`src/rtl/conv_feed_ctrl_pkg.sv`:
```
// rtl/conv_feed_ctrl_pkg.sv - shared defaults and state encoding for the first-layer feed sequencer
package conv_feed_ctrl_pkg;

  localparam int ROW_first_layer    = 128;
  localparam int COL_first_layer    = 128;
  localparam int ADDR_W_first_layer = 14;
  localparam int FCOL_N             = 4;
  localparam int PROW_N             = 3;

  typedef enum logic [2:0] {
    ST_IDLE  = 3'd0,
    ST_WLOAD = 3'd1,
    ST_PRIME = 3'd2,
    ST_SNAKE = 3'd3,
    ST_FIN   = 3'd4
  } state_t;

endpackage

```
`src/rtl/conv_feed_ctrl_serp_addr_gen.sv`:
```
// rtl/conv_feed_ctrl_serp_addr_gen.sv - pixel row/col/address walker for the interleaved prime rows and serpentine rows
module conv_feed_ctrl_serp_addr_gen
  import conv_feed_ctrl_pkg::*;
#(
  parameter int ROW    = ROW_first_layer,
  parameter int COL    = COL_first_layer,
  parameter int ADDR_W = ADDR_W_first_layer,
  parameter int RW     = $clog2(ROW),
  parameter int CW     = $clog2(COL)
) (
  input  logic              clk,
  input  logic              rst_n,
  input  logic              clr,
  input  logic              en,
  input  logic              snake,
  output logic [RW-1:0]     row,
  output logic [CW-1:0]     col,
  output logic [ADDR_W-1:0] addr,
  output logic              dir,
  output logic              row_first,
  output logic              last,
  output logic              prime_end
);

  localparam logic [RW-1:0]     ROW_LAST = RW'(ROW - 1);
  localparam logic [CW-1:0]     COL_LAST = CW'(COL - 1);
  localparam logic [ADDR_W-1:0] COL_A    = ADDR_W'(COL);
  localparam logic [ADDR_W-1:0] ONE_A    = ADDR_W'(1);

  logic col_is_first;

  // Even serpentine rows run right-to-left, so their first column is the rightmost one.
  assign col_is_first = row[0] ? (col == '0) : (col == COL_LAST);
  assign dir          = snake & ~row[0];
  assign row_first    = snake & col_is_first;
  assign last         = snake & (row == ROW_LAST) & (row[0] ? (col == COL_LAST) : (col == '0));
  assign prime_end    = ~snake & (row == RW'(1)) & (col == COL_LAST);

  always_ff @(posedge clk or negedge rst_n) begin
    if (!rst_n) begin
      row  <= '0;
      col  <= '0;
      addr <= '0;
    end else if (clr) begin
      row  <= '0;
      col  <= '0;
      addr <= '0;
    end else if (en) begin
      if (!snake) begin
        if (row == '0) begin
          row  <= RW'(1);
          addr <= addr + COL_A;
        end else if (col == COL_LAST) begin
          // Leaving prime: row 2 is even and starts at the column we are already on.
          row  <= RW'(2);
          addr <= addr + COL_A;
        end else begin
          row  <= '0;
          col  <= col + CW'(1);
          addr <= addr - COL_A + ONE_A;
        end
      end else if (last) begin
        row  <= '0;
        col  <= '0;
        addr <= '0;
      end else if (!row[0]) begin
        if (col == '0) begin
          row  <= row + RW'(1);
          addr <= addr + COL_A;
        end else begin
          col  <= col - CW'(1);
          addr <= addr - ONE_A;
        end
      end else begin
        if (col == COL_LAST) begin
          row  <= row + RW'(1);
          addr <= addr + COL_A;
        end else begin
          col  <= col + CW'(1);
          addr <= addr + ONE_A;
        end
      end
    end
  end

endmodule

```
`src/rtl/conv_feed_ctrl.sv`:
```
// rtl/conv_feed_ctrl.sv - first-layer conv feed sequencer: weight load, then serpentine pixel read addresses
module conv_feed_ctrl
  import conv_feed_ctrl_pkg::*;
#(
  parameter int ROW    = ROW_first_layer,
  parameter int COL    = COL_first_layer,
  parameter int ADDR_W = ADDR_W_first_layer,
  parameter int FCOL_N = conv_feed_ctrl_pkg::FCOL_N,
  parameter int PROW_N = conv_feed_ctrl_pkg::PROW_N
) (
  input  logic                   clk,
  input  logic                   rst_n,
  input  logic                   start,
  input  logic                   abort,
  input  logic                   in_ready,
  output logic                   w_en,
  output logic [1:0]             w_fcol,
  output logic [1:0]             w_prow,
  output logic                   rd_en,
  output logic [$clog2(ROW)-1:0] rd_row,
  output logic [$clog2(COL)-1:0] rd_col,
  output logic [ADDR_W-1:0]      rd_addr,
  output logic                   dir,
  output logic                   row_first,
  output logic                   last,
  output logic                   busy,
  output logic                   done
);

  localparam logic [1:0] FCOL_LAST = 2'(FCOL_N - 1);
  localparam logic [1:0] PROW_LAST = 2'(PROW_N - 1);

  state_t state;
  logic   rd_phase;
  logic   prime_end;

  assign rd_phase = (state == ST_PRIME) || (state == ST_SNAKE);
  assign w_en     = (state == ST_WLOAD) & in_ready;
  assign rd_en    = rd_phase & in_ready;
  assign busy     = (state != ST_IDLE);
  assign done     = (state == ST_FIN);

  conv_feed_ctrl_serp_addr_gen #(
    .ROW    (ROW),
    .COL    (COL),
    .ADDR_W (ADDR_W)
  ) u_serp (
    .clk       (clk),
    .rst_n     (rst_n),
    .clr       (abort),
    .en        (rd_en),
    .snake     (state == ST_SNAKE),
    .row       (rd_row),
    .col       (rd_col),
    .addr      (rd_addr),
    .dir       (dir),
    .row_first (row_first),
    .last      (last),
    .prime_end (prime_end)
  );

  // Transitions only fire on a taken beat, so a stalled final beat keeps both state and last.
  always_ff @(posedge clk or negedge rst_n) begin
    if (!rst_n) begin
      state  <= ST_IDLE;
      w_fcol <= '0;
      w_prow <= '0;
    end else if (abort) begin
      state  <= ST_IDLE;
      w_fcol <= '0;
      w_prow <= '0;
    end else begin
      case (state)
        ST_IDLE: begin
          if (start) state <= ST_WLOAD;
        end
        ST_WLOAD: begin
          if (in_ready) begin
            if (w_prow == PROW_LAST) begin
              w_prow <= '0;
              if (w_fcol == FCOL_LAST) begin
                w_fcol <= '0;
                state  <= ST_PRIME;
              end else begin
                w_fcol <= w_fcol + 2'd1;
              end
            end else begin
              w_prow <= w_prow + 2'd1;
            end
          end
        end
        ST_PRIME: begin
          if (in_ready && prime_end) state <= ST_SNAKE;
        end
        ST_SNAKE: begin
          if (in_ready && last) state <= ST_FIN;
        end
        ST_FIN: begin
          state <= ST_IDLE;
        end
        default: begin
          state <= ST_IDLE;
        end
      endcase
    end
  end

endmodule

```
`config.mk`:
```
export PLATFORM = asap7
export DESIGN_NAME = conv_feed_ctrl
export DESIGN_NICKNAME = d
export VERILOG_FILES = /design/src/rtl/conv_feed_ctrl_pkg.sv /design/src/rtl/conv_feed_ctrl_serp_addr_gen.sv /design/src/rtl/conv_feed_ctrl.sv
export SDC_FILE = /design/constraint.sdc
export NUM_CORES = 1
export LEC_CHECK = 0
export BUFFER_PORTS_ARGS = -buffer_cell BUFx4_ASAP7_75t_R
export CORE_MARGIN = 0.75
export CORE_UTILIZATION = 64
export CORNER = BC
export CTS_CLUSTER_DIAMETER = 30
export DETAILED_ROUTE_END_ITERATION = 10
export MAX_ROUTING_LAYER = M5
export PLACE_DENSITY = 0.87
export SYNTH_ARGS = -nofsm -noshare
export SYNTH_HDL_FRONTEND = slang
export SYNTH_SLANG_ARGS = --single-unit
```
`constraint.sdc`:
```
# times in ps, capacitances in fF
create_clock -name clk -period 640 [get_ports clk]
set_clock_uncertainty 10 [all_clocks]
set_input_delay 96 -clock clk [delete_from_list [all_inputs] [get_ports clk]]
set_output_delay 96 -clock clk [all_outputs]
set_load 0.5 [all_outputs]
```
* Word-level counts from Yosys, hierarchy flattened
Cells that the tools add are included.
** Cells by class
- Bitwise operators :: 10
- Multiplexer cells :: 45
- $add $sub $neg :: 10
- Reductions and logical operators :: 16
- Equal/unequal tests :: 19
** Operators by type and width (number)
- 2-to-1 mux 14 bit :: 9
- 2-to-1 mux 7 bit :: 16
- adder 14 x 1 -> 14 bit, second input constant :: 2
- 2-to-1 mux 3 bit :: 7
- 2-to-1 mux 2 bit :: 10
- inequality test 5 bit, second input constant :: 3
- adder 14 x 8 -> 14 bit, second input constant :: 1
- adder 7 x 1 -> 7 bit, second input constant :: 2
- == test 7 bit, second input constant :: 2
- zero test 7 bit :: 2
- subtractor 14 x 1 -> 14 bit, second input constant :: 1
- subtractor 14 x 8 -> 14 bit, second input constant :: 1
- inequality test 3 x 2 -> 1 bit, second input constant :: 4
- case mux 3 bit (4 select lines) :: 1
- inequality test 3 bit, second input constant :: 3
- AND reduction 3 bit :: 3
- bitwise AND 1 bit :: 8
- nonzero test 2 bit :: 4
- == test 7 x 1 -> 1 bit, second input constant :: 1
- subtractor 7 x 1 -> 7 bit, second input constant :: 1
- == test 3 x 2 -> 1 bit, second input constant :: 2
- AND reduction 6 bit :: 1
- adder 2 x 1 -> 2 bit, second input constant :: 2
- == test 2 bit, second input constant :: 2
- 9 further kinds :: 12
** Word-level totals
- Word-level logic and storage cells :: 107
- Register bits :: 35

* Longest topological paths before layout
Gate-level depths: netlist of run 1.
- Word-level depth :: 8
- Mapped depth :: 9

* Modules after synthesis
A second synthesis of run 1 with hierarchy kept.
** Unflattened totals
- Cells, all modules :: 436
- Area, all modules :: 52.269 µm²
** By module, submodules not included
- conv_feed_ctrl_serp_addr_gen :: cells each 381, instances 1, area an instance 45.213 µm²
- conv_feed_ctrl :: cells each 55, instances 1, area an instance 7.057 µm²

* Worst setup path before layout of run 1
No wires, ideal clock.
- Path kind :: register -> output
- Start :: reg u_serp.col[2]
- End :: out last
- Arrival time :: 168.7 ps
- Required time :: 534.0 ps
- Path slack :: 365.3 ps
- Stages on the path, launching flop included :: 7
- Path buffers :: 2
- Cell sequence :: DFFASRHQNx1 -> BUFx6f -> OR4x1 -> BUFx6f -> OR3x2 -> AO211x2 -> INVx5
** On the way
- Cells in the longest elaborated chain, start to end :: 3
- Elaborated cells between the ends (all ways) :: 4
** RTL lines
- from (decl) :: line conv_feed_ctrl_serp_addr_gen.sv:17 : output logic [CW-1:0] col,
- from (signal assigned) :: line conv_feed_ctrl_serp_addr_gen.sv:59 : col <= col + CW'(1);
- from (signal assigned) :: line conv_feed_ctrl_serp_addr_gen.sv:71 : col <= col - CW'(1);
- from (signal assigned) :: line conv_feed_ctrl_serp_addr_gen.sv:79 : col <= col + CW'(1);
- == test 7 bit or zero test 7 bit (tied branches) :: line conv_feed_ctrl_serp_addr_gen.sv:36 : assign last = snake & (row == ROW_LAST) & (row[0] ? (col == COL_LAST) : (col == '0));
- 2-to-1 mux 1 bit (*) :: line conv_feed_ctrl_serp_addr_gen.sv:36
- bitwise AND 1 bit (*) :: line conv_feed_ctrl_serp_addr_gen.sv:36
- to (decl) :: line conv_feed_ctrl.sv:25 : output logic last,
Every way passes the cells marked *; elsewhere a longest branch is shown, timed or not.

* Final worst setup path of run 1
- Start :: reg u_serp.row[0]
- End :: out last
** On the way
- Cells in the longest elaborated chain, start to end :: 3
- Elaborated cells between the ends (all ways) :: 4
** RTL lines
- from (decl) :: line conv_feed_ctrl_serp_addr_gen.sv:16 : output logic [RW-1:0] row,
- from (signal assigned) :: line conv_feed_ctrl_serp_addr_gen.sv:68 : row <= row + RW'(1);
- from (signal assigned) :: line conv_feed_ctrl_serp_addr_gen.sv:76 : row <= row + RW'(1);
- == test 7 bit :: line conv_feed_ctrl_serp_addr_gen.sv:36
- bitwise AND 1 bit :: line conv_feed_ctrl_serp_addr_gen.sv:36
- bitwise AND 1 bit (*) :: line conv_feed_ctrl_serp_addr_gen.sv:36
Marks and branches as above.

==> key figures, run 1 <==
Timing
  – Setup TNS Final: 0 ps
  – Hold Slack: 42.2 ps
  – Min cycle time layout: 421 ps
  – Relative slew margins: 0.646
  – Worst slew pin tran: 113 ps
  – Endpoints failing hold: 0
  – Worst setup margin: 219 ps
  – Final slew viol count: 0
  – RSZ-0062 raised after global routing: no
  – Achievable clock frequency: 2370 MHz
  – Tcrit/Tclk final: 0.658
  – # setup viols final: 0

Global routing
  – Top Usage Layer GRT: M2
  – Tot GR Track Use: 0.174
  – GR Util M3: 0.275
  – Vias in the first global route: 4,045
  – M4 usage: 0.0347
  – Largest net degree at the start of global routing: 36
  – Global-route wire length before repair: 1920 um
  – Overflow left after global routing: 0
  – Grt M2 use: 0.314

Cells and area
  – Core Util, Final: 0.725
  – Share of layout cells above drive strength 1: 0.314
  – Design area: 58.2 sq um
  – Fin nets: 488
  – P&R area growth vs syn: 10.8%
  – Antenna diodes: 0

Min path
  – Hold Path Stages: 2
  – Hold Path Class: flip-flop to flip-flop
  – Hold Crit Start: w_fcol[0]
  – Hold EP: w_fcol[0]

Detailed routing
  – Drt pass-1 iters: 4
  – Vias/cell: 8.29
  – DRC viols: 0
  – M3 WL post-DR: 619 um
  – Wire per inst: 2.20 um
  – Final wirelength: 1210 um
  – DRT iter0 DRCs: 119
  – M4 wire length: 168 um
  – DRT antenna net count: 0
  – Vias: 4,561
  – Wire length on M2: 392 um

Floorplanning
  – FP Rows: 33
  – Io pins: 44
  – Chip height: 10.6 um
  – Initial core utilization: 0.654
  – Die W: 10.6 um
  – Core area: 80.4 sq um
  – Die Area: 112 sq um

Setup path
  – CP endpoint kind: output pin
  – Reg2Reg Depth: 7
  – FF-to-FF Start: u_serp.row[0]
  – CP Data Required Time: 534 ps
  – Crit-path max FO: 19
  – CP Launch Type: flip-flop
  – Critical path type: flip-flop to output pin
  – R2R Path End: u_serp.addr[1]
  – Setup slack, reg-to-reg: 296 ps
  – Crit path DAT: 315 ps

Clocking
  – Hold-fix buffer count after cts: 0
  – Clk Latency, worst-skew pair: 40 ps
  – Cts bufs inserted: 5
  – Post_cts resized: 0
  – H-tree levels: 2
  – Clk slew on worst S/H paths: 25 ps
  – CTS max path bufs: 2
  – Root cell of the clock tree: BUFx2
  – Clk sinks: 35
  – TritonCTS clock tree: built
  – Post-CTS setup buffers: 0

Synthesis
  – Synth area leaders: DFFASRHQNx1, AND3x1, AO21x1
  – Async set-reset flop share out of synthesis: 1.00
  – Yosys reg bits: 35
  – Cell taking the most area after synthesis: DFFASRHQNx1
  – Syn avg cell area: 0.121 sq um
  – Netlist cell types: 45
  – Mapped Cells: 434
  – Synth top area share: 0.252
  – Sequential area share after synthesis: 0.252
  – YS warnings: 1
  – Post-synthesis cell area: 52.5 sq um
  – Top_reg_cell synth: DFFASRHQNx1

Flow run
  – Number of max-cap violations: 0

Place
  – Post-place setup slack: 268 ps
  – Final GP Congestion: 0.741
  – DP HPWL: 881 um
  – Input/output buffers: 43
  – Placed Area: 57.5 sq um

Pwr
  – Cell Pwr Density: 10,400 nW/um^2
  – IR drop worst, VDD: 2460 uV
  – Leakage power: 33.3 nW

Run status
  – Outcome: complete, no violations
-- logic make-up (layout without fill, tap and decap cells) --
kind of cell | Yosys count | after routing | share of synthesized area
buf+inv | 86 | 102 | 0.0982
compound gates | 122 | 122 | 0.283
xor+xnor | 15 | 15 | 0.0458
simple gates | 175 | 175 | 0.319
flops | 35 | 35 | 0.252
other cells | 1 | 35 | 0.000832
-- metal layers --
metal | vias to the layer above | share of wire
M1 | 1649 | -
M2 | 2439 | 0.32
M3 | 425 | 0.51
M4 | 48 | 0.14
M5 | 0 | 0.025
M6 | 0 | 0
M7 | - | 0
-- worst max-delay path by stage --
| stage | start | endpoint | slack [ps] | cells past startpoint |
|---|---|---|---|---|
| 2_1_floorplan | u_serp.col[2] | last | 365 | 6 |
| 3_3_place_gp | u_serp.row[0] | last | 274 | 5 |
| 3_5_place_dp | u_serp.row[0] | last | 268 | 5 |
| 4_1_cts | u_serp.row[0] | last | 223 | 5 |
| 5_1_grt | u_serp.row[0] | last | 210 | 5 |
| 6_report | u_serp.row[0] | last | 219 | 5 |
-- per-stage QoR --
stage / cells / power, mW
floorplan: 468 / 0.493
global placement: 542 / 0.543
detailed placement: 542 / 0.549
CTS: 550 / 0.600
global route: 550 / 0.624
finish: 550 / 0.607
-- registers in the layout, summed over array words and instances (netlist names) --
| register | count |
|---|---|
| state | 3 |
| u_serp.addr | 14 |
| u_serp.col | 7 |
| u_serp.row | 7 |
| w_fcol | 2 |
| w_prow | 2 |
-- report_power, final --
part	total, mW	switching [mW]	internal [mW]
clock	0.0531	0.0282	0.0250
combinational	0.400	0.188	0.212
sequential	0.153	0.0614	0.0919
total	0.607	0.278	0.329
-- critical path, stage by stage (launching register included) --
cell,delay [ps]
DFFASRHQNx1,91
INVx1,56
OR4x1,61
AO211x2,34
INVx5,11
BUFx4,19
-- final cells by class --
type,count,area [sq um]
Multi-Input combinational cell,312,34.1
Fill cell,469,22.1
Sequential cell,35,13.3
Timing Repair Buffer,43,4.39
Inverter,51,2.29
Tap cell,66,1.92
Tie cell,35,1.53
Clock buffer,8,0.744
-- cells in the mapped netlist, types with 2 or more instances --
cell / instances
OR3x2: 2
OA21x2: 20
OR3x1: 26
AO32x1: 14
NAND2x1: 22
AND5x1: 7
OR5x1: 4
NAND3x1: 3
AO221x1: 6
AO21x1: 31
INVx1: 50
NOR3x1: 2
BUFx2: 27
OAI21x1: 9
OR4x1: 14
AO211x2: 2
NOR2x1: 9
OA33x2: 2
OA211x2: 13
AND3x1: 32
BUFx3: 4
OA31x2: 2
AND2x2: 23
AO31x2: 6
AOI21x1: 5
XNOR2x2: 14
OR2x2: 9
AOI22x1: 2
BUFx6f: 3
DFFASRHQNx1: 35
AOI211x1: 3
AND4x1: 20
-- cell usage in the layout, fill, tap and decap left out, drive strengths merged --
cell,instances
XNOR2,14
AO32,14
AOI221,1
AOI211,3
AOI21,5
AO21,32
AND3,32
NOR2,9
OA31,2
AND5,7
OA222,1
DFFASRHQN,35
AND2,24
NAND2,22
OA211,13
OR3,28
NOR3,3
BUF,51
OAI21,9
OA22,1
OR4,14
OA33,2
AOI22,2
AND4,20
TIEHI,35
AO211,2
OR5,4
AO31,6
INV,51
AO221,7
XOR2,1
OA21,20
OAI22,1
AO22,1
NAND3,3
OR2,9
(Power assumes the default switching activity.)
==> inputs of run 2 (changes only) <==
--- a/config.mk
+++ b/config.mk
@@ -7,12 +7,12 @@
 export LEC_CHECK = 0
 export BUFFER_PORTS_ARGS = -buffer_cell BUFx4_ASAP7_75t_R
 export CORE_MARGIN = 0.75
-export CORE_UTILIZATION = 64
+export CORE_UTILIZATION = 60
 export CORNER = BC
 export CTS_CLUSTER_DIAMETER = 30
 export DETAILED_ROUTE_END_ITERATION = 10
 export MAX_ROUTING_LAYER = M5
-export PLACE_DENSITY = 0.87
+export PLACE_DENSITY = 0.83
 export SYNTH_ARGS = -nofsm -noshare
 export SYNTH_HDL_FRONTEND = slang
 export SYNTH_SLANG_ARGS = --single-unit
==> constraint.sdc (replaced) <==
# times in ps, capacitances in fF
create_clock -name clk -period 410 [get_ports clk]
set_clock_uncertainty 10 [all_clocks]
set_input_delay 61.5 -clock clk [delete_from_list [all_inputs] [get_ports clk]]
set_output_delay 61.5 -clock clk [all_outputs]
set_load 0.5 [all_outputs]
==> run 2 against run 1 <==
Via count grew 0.61%; die area grew 5.7%; hold slack lost 24 ps; count of clock-buffer cells in the layout is the same; largest cell class unchanged; sequential share of layout area shrank 0.091 points; non-clock buffer count grew 2; power grew 57%; register-to-register slack lost 200 ps; wire length grew 0.99%; largest power group unchanged; worst setup slack lost 150 ps; cell count grew 0.73%.
==> key figures, run 2 (synthesized netlist as in run 1, its figures left out) <==
Global routing
  – Overflow left after global routing: 0
  – Vias in the first global route: 4,043
  – Global-route wire length before repair: 1960 um
  – Tot GR Track Use: 0.162
  – Largest net degree at the start of global routing: 36

Cells and area
  – Fin nets: 490
  – Share of layout cells above drive strength 1: 0.317
  – Max FFs per register: 14
  – Most frequent cells in the layout: INVx1, BUFx4, DFFASRHQNx1, TIEHIx1, AND3x1
  – Antenna diodes: 0
  – Filler cells: 481
  – Core Util, Final: 0.682
  – P&R area growth vs syn: 11.2%
  – Commonest non-fill, non-tap cell in the layout: INVx1
  – Top Registers: u_serp.addr x14, u_serp.col x7, u_serp.row x7
  – Largest Register: u_serp.addr

Clocking
  – H-tree levels: 2
  – TritonCTS clock tree: built
  – Post-CTS setup buffers: 0
  – Root cell of the clock tree: BUFx2
  – Clk Latency, worst-skew pair: 39 ps
  – Cts bufs inserted: 5
  – Hold-fix buffer count after cts: 0
  – Clk slew on worst S/H paths: 26 ps
  – Clk sinks: 35
  – Post_cts resized: 0
  – CTS max path bufs: 2

Timing
  – Achievable clock frequency: 2960 MHz
  – Relative slew margins: 0.720
  – Worst setup margin: 71.6 ps
  – Setup TNS Final: 0 ps
  – Final slew viol count: 0
  – Tcrit/Tclk final: 0.825
  – Min cycle time layout: 338 ps
  – RSZ-0062 raised after global routing: no
  – # setup viols final: 0
  – Worst slew pin tran: 89.6 ps
  – Endpoints failing hold: 0
  – Hold Slack: 17.9 ps

Pwr
  – Int Power: 0.515 mW
  – IR drop worst, VDD: 4910 uV
  – Switching share of power: 0.458
  – Post-layout power: 0.950 mW
  – Sequential power share: 0.241
  – Switching power: 0.435 mW
  – Leakage power: 33.4 nW
  – Cell Pwr Density: 16,300 nW/um^2
  – Combinational Power Share: 0.670
  – Clock Power Share: 0.089

Floorplanning
  – Initial core utilization: 0.613
  – FP Rows: 34
  – Core area: 85.8 sq um
  – Chip height: 10.9 um
  – Die W: 10.9 um
  – Io pins: 44
  – Die Area: 118 sq um

Place
  – Input/output buffers: 43
  – DP HPWL: 888 um
  – Post-place setup slack: 111 ps
  – Final GP Congestion: 0.726

Setup path
  – Most frequent CP cell: BUFx3
  – Critical path type: flip-flop to output pin
  – Slowest Stage Delay on Critical Path: 54 ps
  – CP Data Required Time: 339 ps
  – CP endpoint kind: output pin
  – Crit-path max FO: 19
  – CP Launch Type: flip-flop
  – Crit path DAT: 267 ps
  – Critical path's top delay family: buffers and inverters
  – Worst Path Buf+Inv: 5
  – Slowest CP cell: OR4x1
  – CP cell instances: BUFx3 -> INVx1 -> BUFx3 -> OR4x1 -> AO211x2 -> INVx5 -> BUFx4

Flow run
  – Number of max-cap violations: 0

Detailed routing
  – Vias/cell: 8.28
  – DRC viols: 0
  – Final wirelength: 1220 um
  – Vias: 4,589
  – Drt pass-1 iters: 5
  – DRT antenna net count: 0
  – Wire per inst: 2.20 um
  – DRT iter0 DRCs: 138

Run status
  – Outcome: complete, no violations

Min path
  – Hold Path Class: input port to async pin
## run 2: layer usage
layer  up-vias  wire length (um)  GRT usage
M1        1653                 -          -
M2        2496               419      0.296
M3         400               614      0.257
M4          40               160     0.0281
M5           0                26     0.0216
M6           0                 0          -
M7           -                 0          -
## run 2: path summary, 6_finish.rpt
kind	from	to	slack [ps]	cells past startpoint
min in group clk	abort	w_prow[0]	31	2
worst max-delay path	u_serp.row[0]	last	72	7
worst min register to register	w_fcol[0]	w_fcol[0]	42	2
worst min-delay path	rst_n	u_serp.row[3]	18	1
worst max register to register	u_serp.col[0]	u_serp.addr[13]	100	6
max in group asynchronous	rst_n	u_serp.addr[2]	349	1
## run 2: cell type report
| cell class | instances | area, sq um | share of cell area |
|---|---|---|---|
| multi-input cells | 312 | 34.1 | 0.583 |
| flip-flops and latches | 35 | 13.3 | 0.227 |
| repair buffers | 45 | 4.56 | 0.0781 |
| inverters | 51 | 2.29 | 0.0392 |
| well taps | 68 | 1.98 | 0.0339 |
| tie cells | 35 | 1.53 | 0.0262 |
| clock buffers | 8 | 0.744 | 0.0127 |
## run 2: through the flow
step / area [sq um] / cells
floorplan: 54.0 / 468
global placement: 57.7 / 546
detailed placement: 57.7 / 546
CTS: 58.5 / 554
global route: 58.5 / 554
finish: 58.5 / 554
## run 2: worst register-to-register path: cells and delay by family, from the launching register on
family	cells	stage delay, ps
AOI/OAI and AO/OA	3	70
DFF	1	67
and+or+nand+nor	3	150
## run 2: power groups by stage
stage	clock network [mW]	registers [mW]	logic [mW]
after floorplan	0	0.169	0.600
after global placement	0	0.229	0.623
after detailed placement	0	0.231	0.628
after CTS	0.0857	0.227	0.630
after global routing	0.0895	0.233	0.660
final	0.0845	0.229	0.637
==> inputs of run 3 (changes only) <==
==> constraint.sdc (replaced) <==
# times in ps, capacitances in fF
create_clock -name clk -period 330 [get_ports clk]
set_clock_uncertainty 10 [all_clocks]
set_input_delay 49.5 -clock clk [delete_from_list [all_inputs] [get_ports clk]]
set_output_delay 49.5 -clock clk [all_outputs]
set_load 0.5 [all_outputs]
==> run 3 against run 2 <==
Die area stayed put; sequential power increased by 14%; sequential share of layout area is 0.27 points lower; wire length is 1.2% higher; cell count increased by 1.4%; register-to-register slack worse by 61 ps; cell area increased by 1.2%; critical path depth shrank 2; count of clock-buffer cells in the layout shrank 1; clock power rose by 27%; combinational power is 30% higher; power rose by 26%; critical endpoint unchanged; largest power group unchanged; highest routed layer unchanged.
==> key figures, run 3 (synthesized netlist as in run 1, its figures left out) <==
Run status
  – Outcome: complete, no violations

Detailed routing
  – DRC viols: 0
  – Drt pass-1 iters: 4
  – Vias: 4,607
  – Wire per inst: 2.20 um
  – M3 WL post-DR: 641 um
  – DRT iter0 DRCs: 152
  – Wire length on M2: 411 um
  – M4 wire length: 158 um
  – DRT antenna net count: 0
  – Vias/cell: 8.20
  – Final wirelength: 1240 um

Floorplanning
  – Die W: 10.9 um
  – Core area: 85.8 sq um
  – Initial core utilization: 0.613
  – Die Area: 118 sq um
  – FP Rows: 34
  – Chip height: 10.9 um
  – Io pins: 44

Setup path
  – Reg2Reg Depth: 7
  – FF-to-FF Start: u_serp.col[1]
  – Crit-path max FO: 9
  – CP Data Required Time: 271 ps
  – CP Launch Type: flip-flop
  – CP endpoint kind: output pin
  – Critical path type: flip-flop to output pin
  – Setup slack, reg-to-reg: 39 ps
  – R2R Path End: u_serp.addr[8]
  – Crit path DAT: 259 ps

Clocking
  – Clk Latency, worst-skew pair: 40 ps
  – TritonCTS clock tree: built
  – Root cell of the clock tree: BUFx2
  – H-tree levels: 2
  – Hold-fix buffer count after cts: 0
  – Clk sinks: 35
  – CTS max path bufs: 2
  – Post_cts resized: 0
  – Post-CTS setup buffers: 0
  – Cts bufs inserted: 5
  – Clk slew on worst S/H paths: 27 ps

Cells and area
  – Commonest non-fill, non-tap cell in the layout: INVx1
  – Filler cells: 482
  – Area of the multi-input gates: 34.1 sq um
  – Top Registers: u_serp.addr x14, u_serp.col x7, u_serp.row x7
  – Antenna diodes: 0
  – Fin nets: 498
  – P&R area growth vs syn: 12.6%
  – Finished Layout Cells: 562
  – Most frequent cells in the layout: INVx1, BUFx4, DFFASRHQNx1, TIEHIx1, AND3x1
  – Largest Register: u_serp.addr
  – Share of layout cells above drive strength 1: 0.328
  – Register area: 13.3 sq um
  – Max FFs per register: 14

Timing
  – Final slew viol count: 0
  – Achievable clock frequency: 3140 MHz
  – Setup TNS Final: 0 ps
  – RSZ-0062 raised after global routing: no
  – Relative slew margins: 0.762
  – Tcrit/Tclk final: 0.964
  – # setup viols final: 0
  – Min cycle time layout: 318 ps
  – Worst slew pin tran: 76.2 ps
  – Endpoints failing hold: 0

Place
  – Input/output buffers: 43
  – DP HPWL: 896 um
  – Inst Count DP: 554
  – Final GP Congestion: 0.688

Flow run
  – Number of max-cap violations: 0

Global routing
  – Overflow left after global routing: 0
  – Global-route wire length before repair: 1990 um
  – Vias in the first global route: 4,035
  – Largest net degree at the start of global routing: 36
  – Tot GR Track Use: 0.163

Pwr
  – Cell Pwr Density: 20,300 nW/um^2
  – IR drop worst, VDD: 4920 uV
  – Leakage power: 34.3 nW

Min path
  – Hold Path Class: input port to async pin
run 3: changes by cell type in the layout (fill, tap and decap cells not counted):
cell / before / now
BUFx2: 7 / 6
BUFx3: 2 / 10
INVx4: 0 / 1
run 3: where the power goes:
part           switching [mW]  total (mW)  internal (mW)  leakage [nW]
clock network          0.0605       0.107         0.0468         0.554
logic                   0.403       0.831          0.427          30.0
registers              0.0840       0.262          0.178          3.69
total                   0.548        1.20          0.652          34.3
run 3: area by class of cell:
cell class / count / share of cell area
multi-input cells: 312 / 0.576
flip-flops and latches: 35 / 0.224
repair buffers: 53 / 0.0890
inverters: 51 / 0.0387
well taps: 68 / 0.0335
tie cells: 35 / 0.0259
clock buffers: 7 / 0.0113
clock inverters: 1 / 0.00148
run 3: worst max-delay path by stage:
| stage | from | endpoint | cells past startpoint |
|---|---|---|---|
| after floorplan | u_serp.addr[1] | u_serp.addr[9] | 8 |
| after global placement | u_serp.col[1] | u_serp.addr[8] | 7 |
| after detailed placement | u_serp.col[1] | u_serp.addr[8] | 7 |
| after CTS | u_serp.col[1] | last | 5 |
| after global routing | u_serp.col[1] | last | 5 |
| final | u_serp.col[1] | last | 5 |
run 3: worst max-delay path, cell delays in order (launching register included):
cell	delay, ps
DFFASRHQNx1	65
OR4x1	51
OR3x2	40
AO211x2	30
INVx5	11
BUFx4	19
run 3: routing by layer:
layer	global-route usage	part of all wire	up-vias
M1	-	-	1669
M6	-	0	0
M2	0.301	0.33	2483
M3	0.261	0.52	408
M5	0.0195	0.019	0
M7	-	0	-
M4	0.0268	0.13	47
run 3: metrics by stage:
step,hold slack (ps),area (sq um),setup WS [ps],total power [mW],utilization
finish,6.26,59.2,11.8,1.20,0.690
global route,4.07,59.2,5.87,1.24,0.690
CTS,8.25,59.2,14.5,1.19,0.690
detailed placement,41.0,58.4,46.4,1.08,0.681
global placement,41.0,58.4,48.8,1.08,0.681
floorplan,22.6,54.0,74.7,0.956,-
